==> config.mk <==
export PLATFORM = ihp-sg13g2
export DESIGN_NAME = child_launch_sequencer
export DESIGN_NICKNAME = d
export VERILOG_FILES = /design/src/rtl/child_launch_sequencer.sv
export SDC_FILE = /design/constraint.sdc
export NUM_CORES = 1
export LEC_CHECK = 0
export BUFFER_PORTS_ARGS = -buffer_cell sg13g2_buf_2
export CORE_AREA = 20 20 124 127
export DETAILED_ROUTE_END_ITERATION = 6
export DIE_AREA = 0 0 144 147
export GPL_TIMING_DRIVEN = 1
export PLACE_DENSITY = 0.55
export SLEW_MARGIN = 30
export SYNTH_ARGS = -nofsm -noshare
export SYNTH_HDL_FRONTEND = slang
export SYNTH_SLANG_ARGS = --single-unit
export TNS_END_PERCENT = 100
==> constraint.sdc <==
create_clock -name clk -period 2.3 [get_ports clk]
set_input_delay 0.23 -clock clk [delete_from_list [all_inputs] [get_ports clk]]
set_output_delay 0.23 -clock clk [all_outputs]
set_load 0.02 [all_outputs]
==> src/rtl/child_launch_sequencer.sv <==
// Run-control sequencer: starts the enabled children one at a time, lowest index
// first, waits for each done, and aborts the run when a child overruns its timeout.
module child_launch_sequencer #(
  parameter int NUM_CHILD = 5,
  parameter int TIMEOUT_W = 8,
  localparam int IDX_W = (NUM_CHILD > 1) ? $clog2(NUM_CHILD) : 1
) (
  input  logic                 clk,
  input  logic                 rst,
  input  logic                 go_i,
  input  logic [NUM_CHILD-1:0] mask_i,
  input  logic [TIMEOUT_W-1:0] timeout_limit_i,
  input  logic [NUM_CHILD-1:0] child_done_i,
  output logic [NUM_CHILD-1:0] child_start_o,
  output logic                 busy_o,
  output logic                 done_o,
  output logic                 timeout_o,
  output logic [IDX_W-1:0]     fail_idx_o,
  output logic [NUM_CHILD-1:0] completed_o
);

  // Child handshake: child_start_o[i] is a single-cycle request pulse; the child
  // answers with child_done_i[i] no earlier than the cycle after the pulse, and
  // the answer is only honoured while the sequencer is waiting on that child.
  typedef enum logic [2:0] {
    S_IDLE   = 3'd0,
    S_LAUNCH = 3'd1,
    S_WAIT   = 3'd2,
    S_NEXT   = 3'd3,
    S_FINISH = 3'd4
  } state_t;

  state_t                 state_q, state_d;
  logic [IDX_W-1:0]       idx_q, idx_d;
  logic [TIMEOUT_W-1:0]   timer_q, timer_d;
  logic [NUM_CHILD-1:0]   mask_q, mask_d;
  logic [NUM_CHILD-1:0]   start_q, start_d;
  logic                   busy_q, busy_d;
  logic                   done_q, done_d;
  logic                   timeout_q, timeout_d;
  logic [IDX_W-1:0]       fail_idx_q, fail_idx_d;
  logic [NUM_CHILD-1:0]   completed_q, completed_d;
  logic [IDX_W:0]         hit;

  // Returns {found, index} of the lowest set bit of m at or above position from.
  function automatic logic [IDX_W:0] find_set(input logic [NUM_CHILD-1:0] m,
                                               input int from);
    logic [IDX_W:0] r;
    r = '0;
    for (int i = NUM_CHILD - 1; i >= 0; i--) begin
      if (m[i] && (i >= from)) r = {1'b1, IDX_W'(i)};
    end
    return r;
  endfunction

  always_comb begin
    state_d     = state_q;
    idx_d       = idx_q;
    timer_d     = timer_q;
    mask_d      = mask_q;
    timeout_d   = timeout_q;
    fail_idx_d  = fail_idx_q;
    completed_d = completed_q;
    start_d     = '0;
    // IDLE searches the incoming mask; NEXT searches the latched one above idx.
    if (state_q == S_IDLE) hit = find_set(mask_i, 0);
    else                   hit = find_set(mask_q, int'(idx_q) + 1);

    case (state_q)
      S_IDLE: begin
        if (go_i) begin
          mask_d      = mask_i;
          timeout_d   = 1'b0;
          fail_idx_d  = '0;
          completed_d = '0;
          if (hit[IDX_W]) begin
            idx_d   = hit[IDX_W-1:0];
            state_d = S_LAUNCH;
          end else begin
            state_d = S_FINISH;
          end
        end
      end
      S_LAUNCH: begin
        timer_d = '0;
        state_d = S_WAIT;
      end
      S_WAIT: begin
        if (child_done_i[idx_q]) begin
          completed_d[idx_q] = 1'b1;
          state_d            = S_NEXT;
        end else if ((timeout_limit_i != '0) &&
                     (timer_q == (timeout_limit_i - TIMEOUT_W'(1)))) begin
          timeout_d  = 1'b1;
          fail_idx_d = idx_q;
          state_d    = S_FINISH;
        end else if (timeout_limit_i != '0) begin
          timer_d = timer_q + TIMEOUT_W'(1);
        end else if (timer_q != '1) begin
          // No limit: count up and park at all-ones while waiting forever.
          timer_d = timer_q + TIMEOUT_W'(1);
        end
      end
      S_NEXT: begin
        if (hit[IDX_W]) begin
          idx_d   = hit[IDX_W-1:0];
          state_d = S_LAUNCH;
        end else begin
          state_d = S_FINISH;
        end
      end
      S_FINISH: state_d = S_IDLE;
      default:  state_d = S_IDLE;
    endcase

    // Moore outputs are registered from the state being entered.
    if (state_d == S_LAUNCH) start_d[idx_d] = 1'b1;
    busy_d = (state_d != S_IDLE);
    done_d = (state_d == S_FINISH);
  end

  always_ff @(posedge clk or posedge rst) begin
    if (rst) begin
      state_q     <= S_IDLE;
      idx_q       <= '0;
      timer_q     <= '0;
      mask_q      <= '0;
      start_q     <= '0;
      busy_q      <= 1'b0;
      done_q      <= 1'b0;
      timeout_q   <= 1'b0;
      fail_idx_q  <= '0;
      completed_q <= '0;
    end else begin
      state_q     <= state_d;
      idx_q       <= idx_d;
      timer_q     <= timer_d;
      mask_q      <= mask_d;
      start_q     <= start_d;
      busy_q      <= busy_d;
      done_q      <= done_d;
      timeout_q   <= timeout_d;
      fail_idx_q  <= fail_idx_d;
      completed_q <= completed_d;
    end
  end

  assign child_start_o = start_q;
  assign busy_o        = busy_q;
  assign done_o        = done_q;
  assign timeout_o     = timeout_q;
  assign fail_idx_o    = fail_idx_q;
  assign completed_o   = completed_q;

endmodule

Word-level counts from Yosys, hierarchy flattened:

Cells that the tools add are included.

* $add $sub $neg: 3
* $lt $le $gt $ge: 9
* eq/ne operators: 13
* muxes and demuxes: 42
* bitwise operators: 1
* reduce and logical (&&, ||, !) cells: 17

Operators with widths (count)
* 4-bit 2-to-1 mux: 11
* 8-bit 2-to-1 mux: 4
* 3-bit 2-to-1 mux: 9
* 8-bit one-hot mux with 2 select lines: 1
* 5-bit 2-to-1 mux: 3
* 3-bit one-hot mux with 2 select lines: 2
* 3-bit one-hot mux with 4 select lines: 1
* 2-bit != test, second input constant: 5
* 5-bit one-hot mux with 2 select lines: 1
* 8-bit by 1-bit adder with 8-bit output, second input constant: 1
* 8-bit == test: 1
* 1-bit by 4-bit >= comparator with 1-bit output, first input constant: 2
* 2-bit by 4-bit >= comparator with 1-bit output, first input constant: 2
* 1-bit logical AND: 8
* 3-bit by 4-bit less-than comparator with 1-bit output, second input constant: 2
* 8-bit != test, second input constant: 1
* 4-bit AND reduction: 2
* 8-bit nonzero test: 1
* 8-bit by 1-bit subtractor with 8-bit output, second input constant: 1
* 1-bit demux with 3-bit select: 2
* 3-bit by 1-bit == test with 1-bit output, second input constant: 2
* 3-bit by 2-bit == test with 1-bit output, second input constant: 2
* 3-bit by 1-bit >= comparator with 1-bit output, second input constant: 2
* 1-bit 2-to-1 mux: 6
* 12 further kinds: 13

* flip-flop bits (word level): 35
* input port bits: 21
* output and inout port bits: 16
* word-level logic and storage cells: 95

Longest topological paths before layout:

Gate-level depths: netlist of run 1.

* word-level depth: 17
* gate-level depth with buffers: 10
* depth with buffers taken out: 7

Worst setup path before layout of run 1:

Ideal clock, no wire load.

* kind: register to register
* start: register timer_q[1]
* end: register timer_q[1]
* library setup time: 0.121 ns
* data arrival time: 1.235 ns
* data required time: 2.179 ns
* path slack: 0.943 ns
* cell stages (with the launch flop): 9
* path buffers: 1
* period minus slack after synthesis: 1.357 ns
* cells stage by stage: dfrbpq_1 and4_1 nand4_1 nor3_1 a21oi_2 o21ai_1 buf_4 mux2_1 nand2b_1

* longest elaborated chain between the ends: 6
* elaborated cells on any way between the ends: 12
* those cells by class: add/sub: 1; eq/ne: 4; mux: 5; reduce/logical: 2

Ends and longest elaborated chain
* start, declared: RTL line 35 `logic [TIMEOUT_W-1:0] timer_q, timer_d;`
* start signal, assigned: RTL line 137 `timer_q <= timer_d;`
* 8-bit by 1-bit adder with 8-bit output: RTL line 98, 101
* 8-bit 2-to-1 mux: RTL line 99 `end else if (timer_q != '1) begin`
* 8-bit 2-to-1 mux: RTL line 97 `end else if (timeout_limit_i != '0) begin`
* 8-bit 2-to-1 mux: RTL line 92 `end else if ((timeout_limit_i != '0) &&`
* 8-bit 2-to-1 mux: RTL line 89 `if (child_done_i[idx_q]) begin`
* 8-bit one-hot mux with 2 select lines: RTL line 69 `case (state_q)`

Several ways; a longest one is shown, not always the timed one. The select of a mux whose other input is x is not followed.
A chain may end at the register's enable or synchronous reset.

Worst setup path after layout of run 1:

Same ends and word-level chain as after synthesis.

==> qor.yml, run 1 <==
setup_path:
  startpoint: "timer_q[1]"
  crit_type: "reg -> reg"
  r2r_cells: 8
  worst_setup_path_end_kind: "flip-flop"
  cp_num_cells: 8
  cp_cell_sequence: "and4_1 -> nand4_1 -> nor3_1 -> a21oi_2 -> o21ai_1 -> buf_1 -> mux2_1 -> nand2b_1"
  critPathCapture: "timer_q[1]"
  crit_family: "simple AND/OR/NAND/NOR gates"
  cp_max_fo: 8
  required_ns: 2.41
  r2r-start: "timer_q[1]"
  crit_buf_inv: 1
  start_kind: "flip-flop"
  cp.arrival_ns: 1.79
  cp_slowest_stage_delay_ns: 0.26
  crit_slowest_cell: "dfrbpq_1"
  r2r_slack_ns: 0.62
  r2r-end: "timer_q[1]"
timing:
  hold_violations: 0
  rsz0062_at_grt: "false"
  period_needed_ns: 1.68
  fin_crit_sh_pct: 73.1
  tns_ns: 0
  slew_viol_final: 0
  max_slew_margin_pct: 86.8
  fin_skew_ns: 0.00448
  worst_pin_slew_ns: 0.332
  drv_fanout: 0
  final-setup-viol-count: 0
  max_freq_mhz: 595
routing:
  vias: 1735
  wire_per_inst_um: 23.7
  dr_wl_metal4_um: 77
  wirelength_metal2_mm: 3.62
  ant_nets: 0
  dr.pass1.iters: 4
  wl_mm: 6.96
  drc: 0
  drtIter0Drc: 95
  via_per_inst: 5.90
  wl_metal3_mm: 3.27
global_route:
  overflow: 0
  grt_max_degree: 9
  grt_pass1_wl_mm: 11.2
  antenna_found_initial: 0
  grt_pass1_vias: 1841
  grtUsageTotal_pct: 4.80
floorplanning:
  ios: 37
  taps: 0
  fp.dieArea_um2: 21200
  placementRows: 27
  core_area_um2: 10600
  initial_core_util_pct: 35.1
  die_h_um: 147
  die_x_um: 144
logic_synthesis:
  synth_cell_type_count: 35
  ys_ff_latch: 33
  synth_top_flop_cell: "dfrbpq_1"
  yosysSeqAreaShare_pct: 43.6
  yosys_warnings: 1
  netlist_area_um2: 3710
  syn_avg_cell_area_um2: 15.8
  syn_nets: 256
  synth_cells: 235
pwr:
  max-vdd-ir-drop_v: 0.00456
  total_power_mw: 2.34
  power_density_nw_per_um2: 566
  leakage_nw: 414
layout:
  multi_input_area_um2: 1840
  syn_to_final_growth_pct: 11.4
  drive_above_1_share_pct: 18.4
  n_fill_cell: 710
  insertedDiodeCount: 0
  nNetsFinal: 310
  seqCellArea_um2: 1620
  final_util_pct: 39.1
placed_design:
  place_hpwl_mm: 5.47
  port_buffers: 36
  globalplace.congestion: 0.520
cts:
  root_buffer: "buf_4"
  clkSinkCount: 33
  hold_buffers: 0
  htreeDepth: 3
  cts_tree: "done"
  cts-buffers-inserted: 9
  clk-insertion-delay-late_ns: 0.23
  cts_resized: 0
  clock_path_buffers: 2
  clk_pin_slew_worst_paths_ns: 0.04
  cts_setup_buffers: 0
flow_run:
  maxCapViolations: 0
outcome:
  status: "completed"
min_path:
  min_path_type: "in -> reg"
[cell usage after synthesis (3+ instances only)]
library cell,number,area [µm²]
nand4_1,5,54.4
nor3_1,8,72.6
xnor2_1,3,43.5
o21ai_1,19,172
and2_1,9,81.6
buf_8,3,70.8
a21oi_1,15,136
nand3_1,11,99.8
buf_4,5,72.6
a22oi_1,5,54.2
nor2_1,18,131
nor2b_1,19,172
dfrbpq_1,33,1620
inv_1,10,54.4
or2_1,5,45.4
nand2_1,19,138
mux2_1,10,181
and3_1,3,38.1
or3_2,3,43.5
nand2b_1,10,90.7
[metrics by stage]
step	hold WS, ns	cell area [µm²]	instances	setup WS [ns]
floorplan	0.290	3710	235	0.943
global placement	0.275	3960	278	0.573
detailed placement	0.277	3960	278	0.531
CTS	0.198	4130	294	0.626
global route	0.194	4130	294	0.433
finish	0.202	4130	294	0.619
[worst register-to-register path: stages, from the launching register on]
cell      delay [ns]
dfrbpq_1        0.26
and4_1          0.25
nand4_1         0.19
nor3_1          0.15
a21oi_2         0.10
o21ai_1         0.13
buf_1           0.22
mux2_1          0.19
nand2b_1        0.07
[logic make-up after synthesis]
group	after synthesis	share of synthesized area (%)
AND/OR/NAND/NOR	122	30.5
AO/OA/AOI/OAI	44	11.6
flip-flops	33	43.6
buffers and inverters	20	6.75
multiplexers	12	5.97
XOR/XNOR	4	1.56
[worst min-delay path by stage]
stage / start / endpoint / slack [ns] / cells after the start
floorplan: mask_q[2] / mask_q[2] / 0.29 / 2
global placement: completed_o[1] / completed_o[1] / 0.28 / 2
detailed placement: completed_o[4] / completed_o[4] / 0.28 / 2
CTS: mask_i[2] / mask_q[2] / 0.20 / 3
global route: mask_i[2] / mask_q[2] / 0.19 / 3
finish: mask_i[2] / mask_q[2] / 0.20 / 3
[layout by cell type, fill, tap and decap left out, drive strengths merged]
cell type,instances
a22oi,5
nand3,11
or2,5
and2,9
nand2b,10
buf,62
nor2,19
nor3,9
and4,1
mux2,12
inv,17
dfrbpq,33
nand4,5
or4,2
a221oi,2
nor4,3
nand3b,2
o21ai,19
nand2,19
a21oi,16
or3,5
nor2b,19
a21o,2
and3,3
xnor2,3
xor2,1
[final cells by class]
type / count / area share (%)
multi-input combinational: 182 / 44.6
sequential: 33 / 39.1
timing repair buffer: 53 / 10.9
clock buffer: 9 / 3.16
inverter: 10 / 1.32
clock inverter: 7 / 0.922
[layer usage]
metal | vias to the layer above | GRT usage (%) | share of wire (%)
Metal1 | 959 | - | -
Metal2 | 764 | 11.7 | 52
Metal3 | 12 | 8.00 | 47
Metal4 | 0 | 0 | 1.1
Metal5 | - | 0 | 0
[power breakdown]
group / switching (mW) / total, mW / internal (mW)
combinational: 0.503 / 0.881 / 0.378
sequential: 0.0923 / 1.16 / 1.07
clock: 0.144 / 0.296 / 0.152
total: 0.739 / 2.34 / 1.60
[registers in the layout, indices dropped and copies added, names as in the netlist]
name / count
timer_q: 8
child_start_o: 5
completed_o: 5
mask_q: 4
fail_idx_o: 3
idx_q: 3
state_q: 2
busy_o: 1
done_o: 1
timeout_o: 1
Note: power is estimated with default switching activity, not from simulation.
==> run 2, diff against run 1 <==
Settings changed: ABC_AREA set to 1, CORE_AREA 20 20 124 127 to 20 20 121 124, DIE_AREA 0 0 144 147 to 0 0 141 144, PLACE_DENSITY 0.55 to 0.57.
Clock period 2.3 ns to 1.45 ns, I/O delays scaled along.
==> run 2 against run 1 <==
- total power up 45%
- count of clock-buffer cells in the layout stayed put
- combinational power increased by 42%
- sequential power increased by 45%
- core utilization rose by 3.2 points
- register-to-register slack got worse by 0.53 ns
- clock power increased by 57%
- clock skew is 0.0020 ns lower
- die area shrank 4.1%
- fmax up 24%
- via count is 5.6% higher
==> qor.yml, run 2 <==
cts:
  cts_tree: "done"
  cts-buffers-inserted: 9
  root_buffer: "buf_4"
  clkSinkCount: 33
  clock_path_buffers: 2
  clk_pin_slew_worst_paths_ns: 0.04
  htreeDepth: 3
  clk-insertion-delay-late_ns: 0.22
timing:
  fin_crit_sh_pct: 93.7
  max_slew_margin_pct: 88.4
  period_needed_ns: 1.36
  max_freq_mhz: 736
  fin_skew_ns: 0.00251
  final-setup-viol-count: 0
  timing.final.ws_setup_ns: 0.0918
  slew_viol_final: 0
  hold_slack_ns: 0.120
  hold_violations: 0
  worst_pin_slew_ns: 0.292
  drv_fanout: 0
logic_synthesis:
  ys_top_cells_by_area: "dfrbpq_1 47%, nand2_1 10%, nand3_1 7.6%, inv_1 5.7%, nor2_1 4.8%"
  synth_cells: 257
  syn_nets: 278
  yosysMostFrequentCell: "nand2_1"
  ys_ff_latch: 33
  syn_avg_cell_area_um2: 13.5
  yosys_warnings: 1
  netlist_area_um2: 3460
  synth_top_flop_cell: "dfrbpq_1"
  synth_commonest_cells: "48 x nand2_1, 36 x inv_1, 33 x dfrbpq_1, 29 x nand3_1, 23 x nor2_1"
  yosysSeqAreaShare_pct: 46.7
  yosysTopAreaCellShare_pct: 46.7
  yosys.area.top_type: "dfrbpq_1"
  synth_cell_type_count: 25
min_path:
  min_path_type: "in -> reg"
  hp-start: "mask_i[2]"
setup_path:
  worst_setup_path_end_kind: "flip-flop"
  crit_slowest_cell: "dfrbpq_2"
  r2r_slack_ns: 0.09
  required_ns: 1.55
  crit_family: "simple AND/OR/NAND/NOR gates"
  cp_slowest_stage_delay_ns: 0.22
  crit_type: "reg -> reg"
  cp_max_fo: 5
  r2r-start: "idx_q[2]"
  start_kind: "flip-flop"
  cp_cell_sequence: "inv_2 -> buf_1 -> nand3_1 -> nand2_1 -> nor2_1 -> o21ai_1 -> nand2_2 -> nor2_2 -> inv_2 -> a21o_1 -> nand2b_1 -> nor2_1"
  crit_buf_inv: 3
  startpoint: "idx_q[2]"
  cp.arrival_ns: 1.46
global_route:
  antenna_found_initial: 0
  grt_max_degree: 9
  grt_pass1_wl_mm: 10.2
  overflow: 0
  grtUsageTotal_pct: 4.48
  grt_pass1_vias: 1791
layout:
  regMostFlops: "timer_q"
  most-common-layout-cells: "48 x nand2_1, 43 x buf_2, 42 x inv_1"
  syn_to_final_growth_pct: 21.0
  drive_above_1_share_pct: 23.7
  fin_cells: 337
  final_cell_area_um2: 4180
  largest_register_ffs: 8
  nNetsFinal: 353
  mostFrequentLayoutCell: "nand2_1"
  insertedDiodeCount: 0
routing:
  wl_mm: 6.61
  vias: 1833
  drtIter0Drc: 73
  wire_per_inst_um: 19.6
  ant_nets: 0
  dr.pass1.iters: 4
  drc: 0
  via_per_inst: 5.44
floorplanning:
  initial_core_util_pct: 34.9
  fp.dieArea_um2: 20300
  taps: 0
  core_area_um2: 9910
  placementRows: 26
  die_x_um: 141
  die_h_um: 144
  ios: 37
placed_design:
  place_hpwl_mm: 5.26
  pre_cts_ws_ns: -0.00906
  globalplace.congestion: 0.495
  port_buffers: 36
  dpl_cell_area_um2: 3930
  dpl.cell_count: 313
pwr:
  power_density_nw_per_um2: 811
  max-vdd-ir-drop_v: 0.00653
  leakage_nw: 365
flow_run:
  maxCapViolations: 0
outcome:
  status: "completed"
-- run 2: routing by layer --
metal | track usage (%) | routed length (µm)
Metal5 | 0 | 0
Metal2 | 11.2 | 3770
Metal4 | 0 | 67
Metal3 | 7.14 | 2770
-- run 2: stage by stage --
stage	power, mW	TNS [ns]	utilization, %
2_1_floorplan	2.45	0	-
3_3_place_gp	2.82	0	39.7
3_5_place_dp	2.83	-0.00906	39.7
4_1_cts	3.31	0	41.4
5_1_grt	3.60	-0.0637	42.2
6_report	3.40	0	42.2
-- run 2: final cells by class --
type,count,area [µm²]
Fill cell,676,5720
Timing Repair Buffer,69,593
Multi-Input combinational cell,179,1580
Inverter,40,227
Clock buffer,9,131
Clock inverter,7,38.1
Sequential cell,33,1620
-- run 2: logic make-up after synthesis --
family,synth area share [%]
AO/OA/AOI/OAI,8.03
buffers and inverters,7.87
XOR/XNOR,1.26
AND/OR/NAND/NOR,36.1
flip-flops,46.7
-- run 2: power by group --
part           internal, mW  switching (mW)
Clock                 0.241           0.224
Sequential             1.60          0.0854
Combinational         0.492           0.755
-- run 2: final timing paths --
check / cells past startpoint / to
setup / recovery: 12 / child_start_o[3]
hold / removal: 3 / mask_q[2]
setup reg to reg: 12 / child_start_o[3]
hold reg to reg: 2 / completed_o[4]
max in group asynchronous: 4 / child_start_o[1]
min in group asynchronous: 2 / state_q[1]
-- run 2: worst reg2reg max path: cells and delay by family (launching register included) --
| family | cells | stage delay, ns |
|---|---|---|
| buffers and inverters | 3 | 0.21 |
| AO/OA/AOI/OAI | 2 | 0.20 |
| AND/OR/NAND/NOR | 7 | 0.61 |
| flip-flops | 1 | 0.22 |
-- run 2: timing repair --
action                                  CTS  global route
endpoints found under the setup margin    0            12
hold buffers                              0             0
setup buffers                             0             8
gates resized for setup                   0             5
==> run 3, diff against run 2 <==
Settings changed: ABC_AREA 1 to not set, CORE_AREA 20 20 121 124 to 20 20 124 127, DIE_AREA 0 0 141 144 to 0 0 144 147.
==> run 3 against run 2 <==
- the run now ends with setup timing unresolved
- combinational power is 27% higher
- worst setup slack worse by 0.096 ns
- critical endpoint is now timer_q[1]
- via count is 0.93% higher
- critical path type unchanged
==> qor.yml, run 3 (synthesis gave the netlist of run 1 again) <==
placed_design:
  globalplace.congestion: 0.515
  pre_cts_ws_ns: -0.141
  place_hpwl_mm: 5.76
  dpl.cell_count: 309
  port_buffers: 36
cts:
  htreeDepth: 3
  cts_tree: "done"
  cts-buffers-inserted: 9
  clock_path_buffers: 2
  clk-insertion-delay-late_ns: 0.23
  root_buffer: "buf_4"
  clk_pin_slew_worst_paths_ns: 0.04
  clkSinkCount: 33
  hold_buffers: 0
layout:
  n_fill_cell: 694
  mostFrequentLayoutCell: "buf_1"
  fin_cells: 334
  most-common-layout-cells: "48 x buf_1, 43 x buf_2, 28 x dfrbpq_1"
  regMostFlops: "timer_q"
  insertedDiodeCount: 0
  nNetsFinal: 350
  drive_above_1_share_pct: 21.6
  largest_register_ffs: 8
  syn_to_final_growth_pct: 20.9
  final_util_pct: 42.4
outcome:
  violations: "setup timing"
  status: "finished, violations left"
timing:
  hold_violations: 0
  slew_viol_final: 0
  timing.final.ws_setup_ns: -0.00430
  period_needed_ns: 1.45
  rsz0062_at_grt: "true"
  max_freq_mhz: 688
  drv_fanout: 0
  hold_slack_ns: 0.115
  max_slew_margin_pct: 90.1
  fin_skew_ns: 0.00587
  fin_crit_sh_pct: 100
  worst_pin_slew_ns: 0.249
  final-setup-viol-count: 1
pwr:
  power_density_nw_per_um2: 871
  leakage_nw: 395
  max-vdd-ir-drop_v: 0.00954
setup_path:
  cp_max_fo: 6
  critPathCapture: "timer_q[1]"
  start_kind: "flip-flop"
  crit_slowest_cell: "o21ai_1"
  crit_family: "simple AND/OR/NAND/NOR gates"
  crit_type: "reg -> reg"
  startpoint: "timer_q[5]"
  required_ns: 1.56
  r2r-start: "timer_q[5]"
  cp_slowest_stage_delay_ns: 0.24
  r2r_cells: 8
  cp.arrival_ns: 1.56
  cp_cell_sequence: "xnor2_1 -> nor2b_2 -> a221oi_1 -> nand3b_1 -> o21ai_1 -> buf_2 -> mux2_1 -> nand2b_1"
  worst_setup_path_end_kind: "flip-flop"
  r2r-end: "timer_q[1]"
  crit_buf_inv: 1
  r2r_slack_ns: -0.004
  cp_num_cells: 8
global_route:
  grtUsageTotal_pct: 4.91
  grt_max_degree: 9
  grt_pass1_vias: 1952
  antenna_found_initial: 0
  overflow: 0
  grt_pass1_wl_mm: 11.7
routing:
  dr_wl_metal4_um: 100
  wl_mm: 7.37
  wire_per_inst_um: 22.1
  wl_metal3_mm: 3.29
  drtIter0Drc: 75
  ant_nets: 0
  wirelength_metal2_mm: 3.98
  via_per_inst: 5.54
  dr.pass1.iters: 6
  drc: 0
  vias: 1850
  top_layer_used: "Metal4"
floorplanning:
  taps: 0
  core_area_um2: 10600
  placementRows: 27
  initial_core_util_pct: 35.1
  fp.dieArea_um2: 21200
  die_x_um: 144
  die_h_um: 147
  ios: 37
min_path:
  min_path_type: "in -> reg"
flow_run:
  maxCapViolations: 0
## run 3: cell types whose count changed in the layout (fill, tap and decap cells not counted), sizes merged, moves of 8 or more
cell	change
nand2	-41
inv	-30
buf	+24
nand3	-18
nor2b	+17
mux2	+12
nor2	-10
and2	+8
## run 3: area by class of cell
type | count | area (µm²) | area share, %
flip-flops and latches | 33 | 1630 | 36.2
inverters | 10 | 54.4 | 1.21
clock inverters | 7 | 38.1 | 0.850
multi-input cells | 182 | 1870 | 41.7
repair buffers | 93 | 767 | 17.1
clock buffers | 9 | 131 | 2.91
## run 3: worst min-delay path by stage
stage                               from             end  slack (ns)  cells past startpoint
after global placement    completed_o[0]  completed_o[0]        0.28                      2
final                          mask_i[2]       mask_q[2]        0.11                      3
after detailed placement  completed_o[0]  completed_o[0]        0.28                      2
after CTS                      mask_i[2]       mask_q[2]        0.11                      3
after floorplan                mask_i[2]       mask_q[2]        0.24                      2
after global routing           mask_i[2]       mask_q[2]        0.11                      3
## run 3: routing by layer
metal	global-route usage (%)	vias to the layer above
Metal1	-	1031
Metal2	12.2	801
Metal3	7.97	18
Metal4	0	0
Metal5	0	-
## run 3: per-stage QoR
stage          area (µm²)  TNS [ns]  total power [mW]
3_5_place_dp         4210    -0.869              3.37
3_3_place_gp         4210    -0.288              3.36
2_1_floorplan        3710         0              3.02
6_report             4490  -0.00430              3.91
5_1_grt              4490     -1.03              4.16
4_1_cts              4420         0              3.89
## run 3: repair_timing
action	CTS	global route
resized for setup	5	7
pin swaps	3	10
setup endpoints to repair	6	16
setup buffers	4	8
## run 3: tightest hold or removal path, stage by stage
cell and delay (ns):
buf_2 0.08, nand2_1 0.04, o21ai_1 0.05
## run 3: where the power goes
group / internal, mW / total, mW / switching, mW
Sequential: 1.71 / 1.85 / 0.145
Clock: 0.241 / 0.470 / 0.228
Combinational: 0.740 / 1.59 / 0.847
Total: 2.69 / 3.91 / 1.22
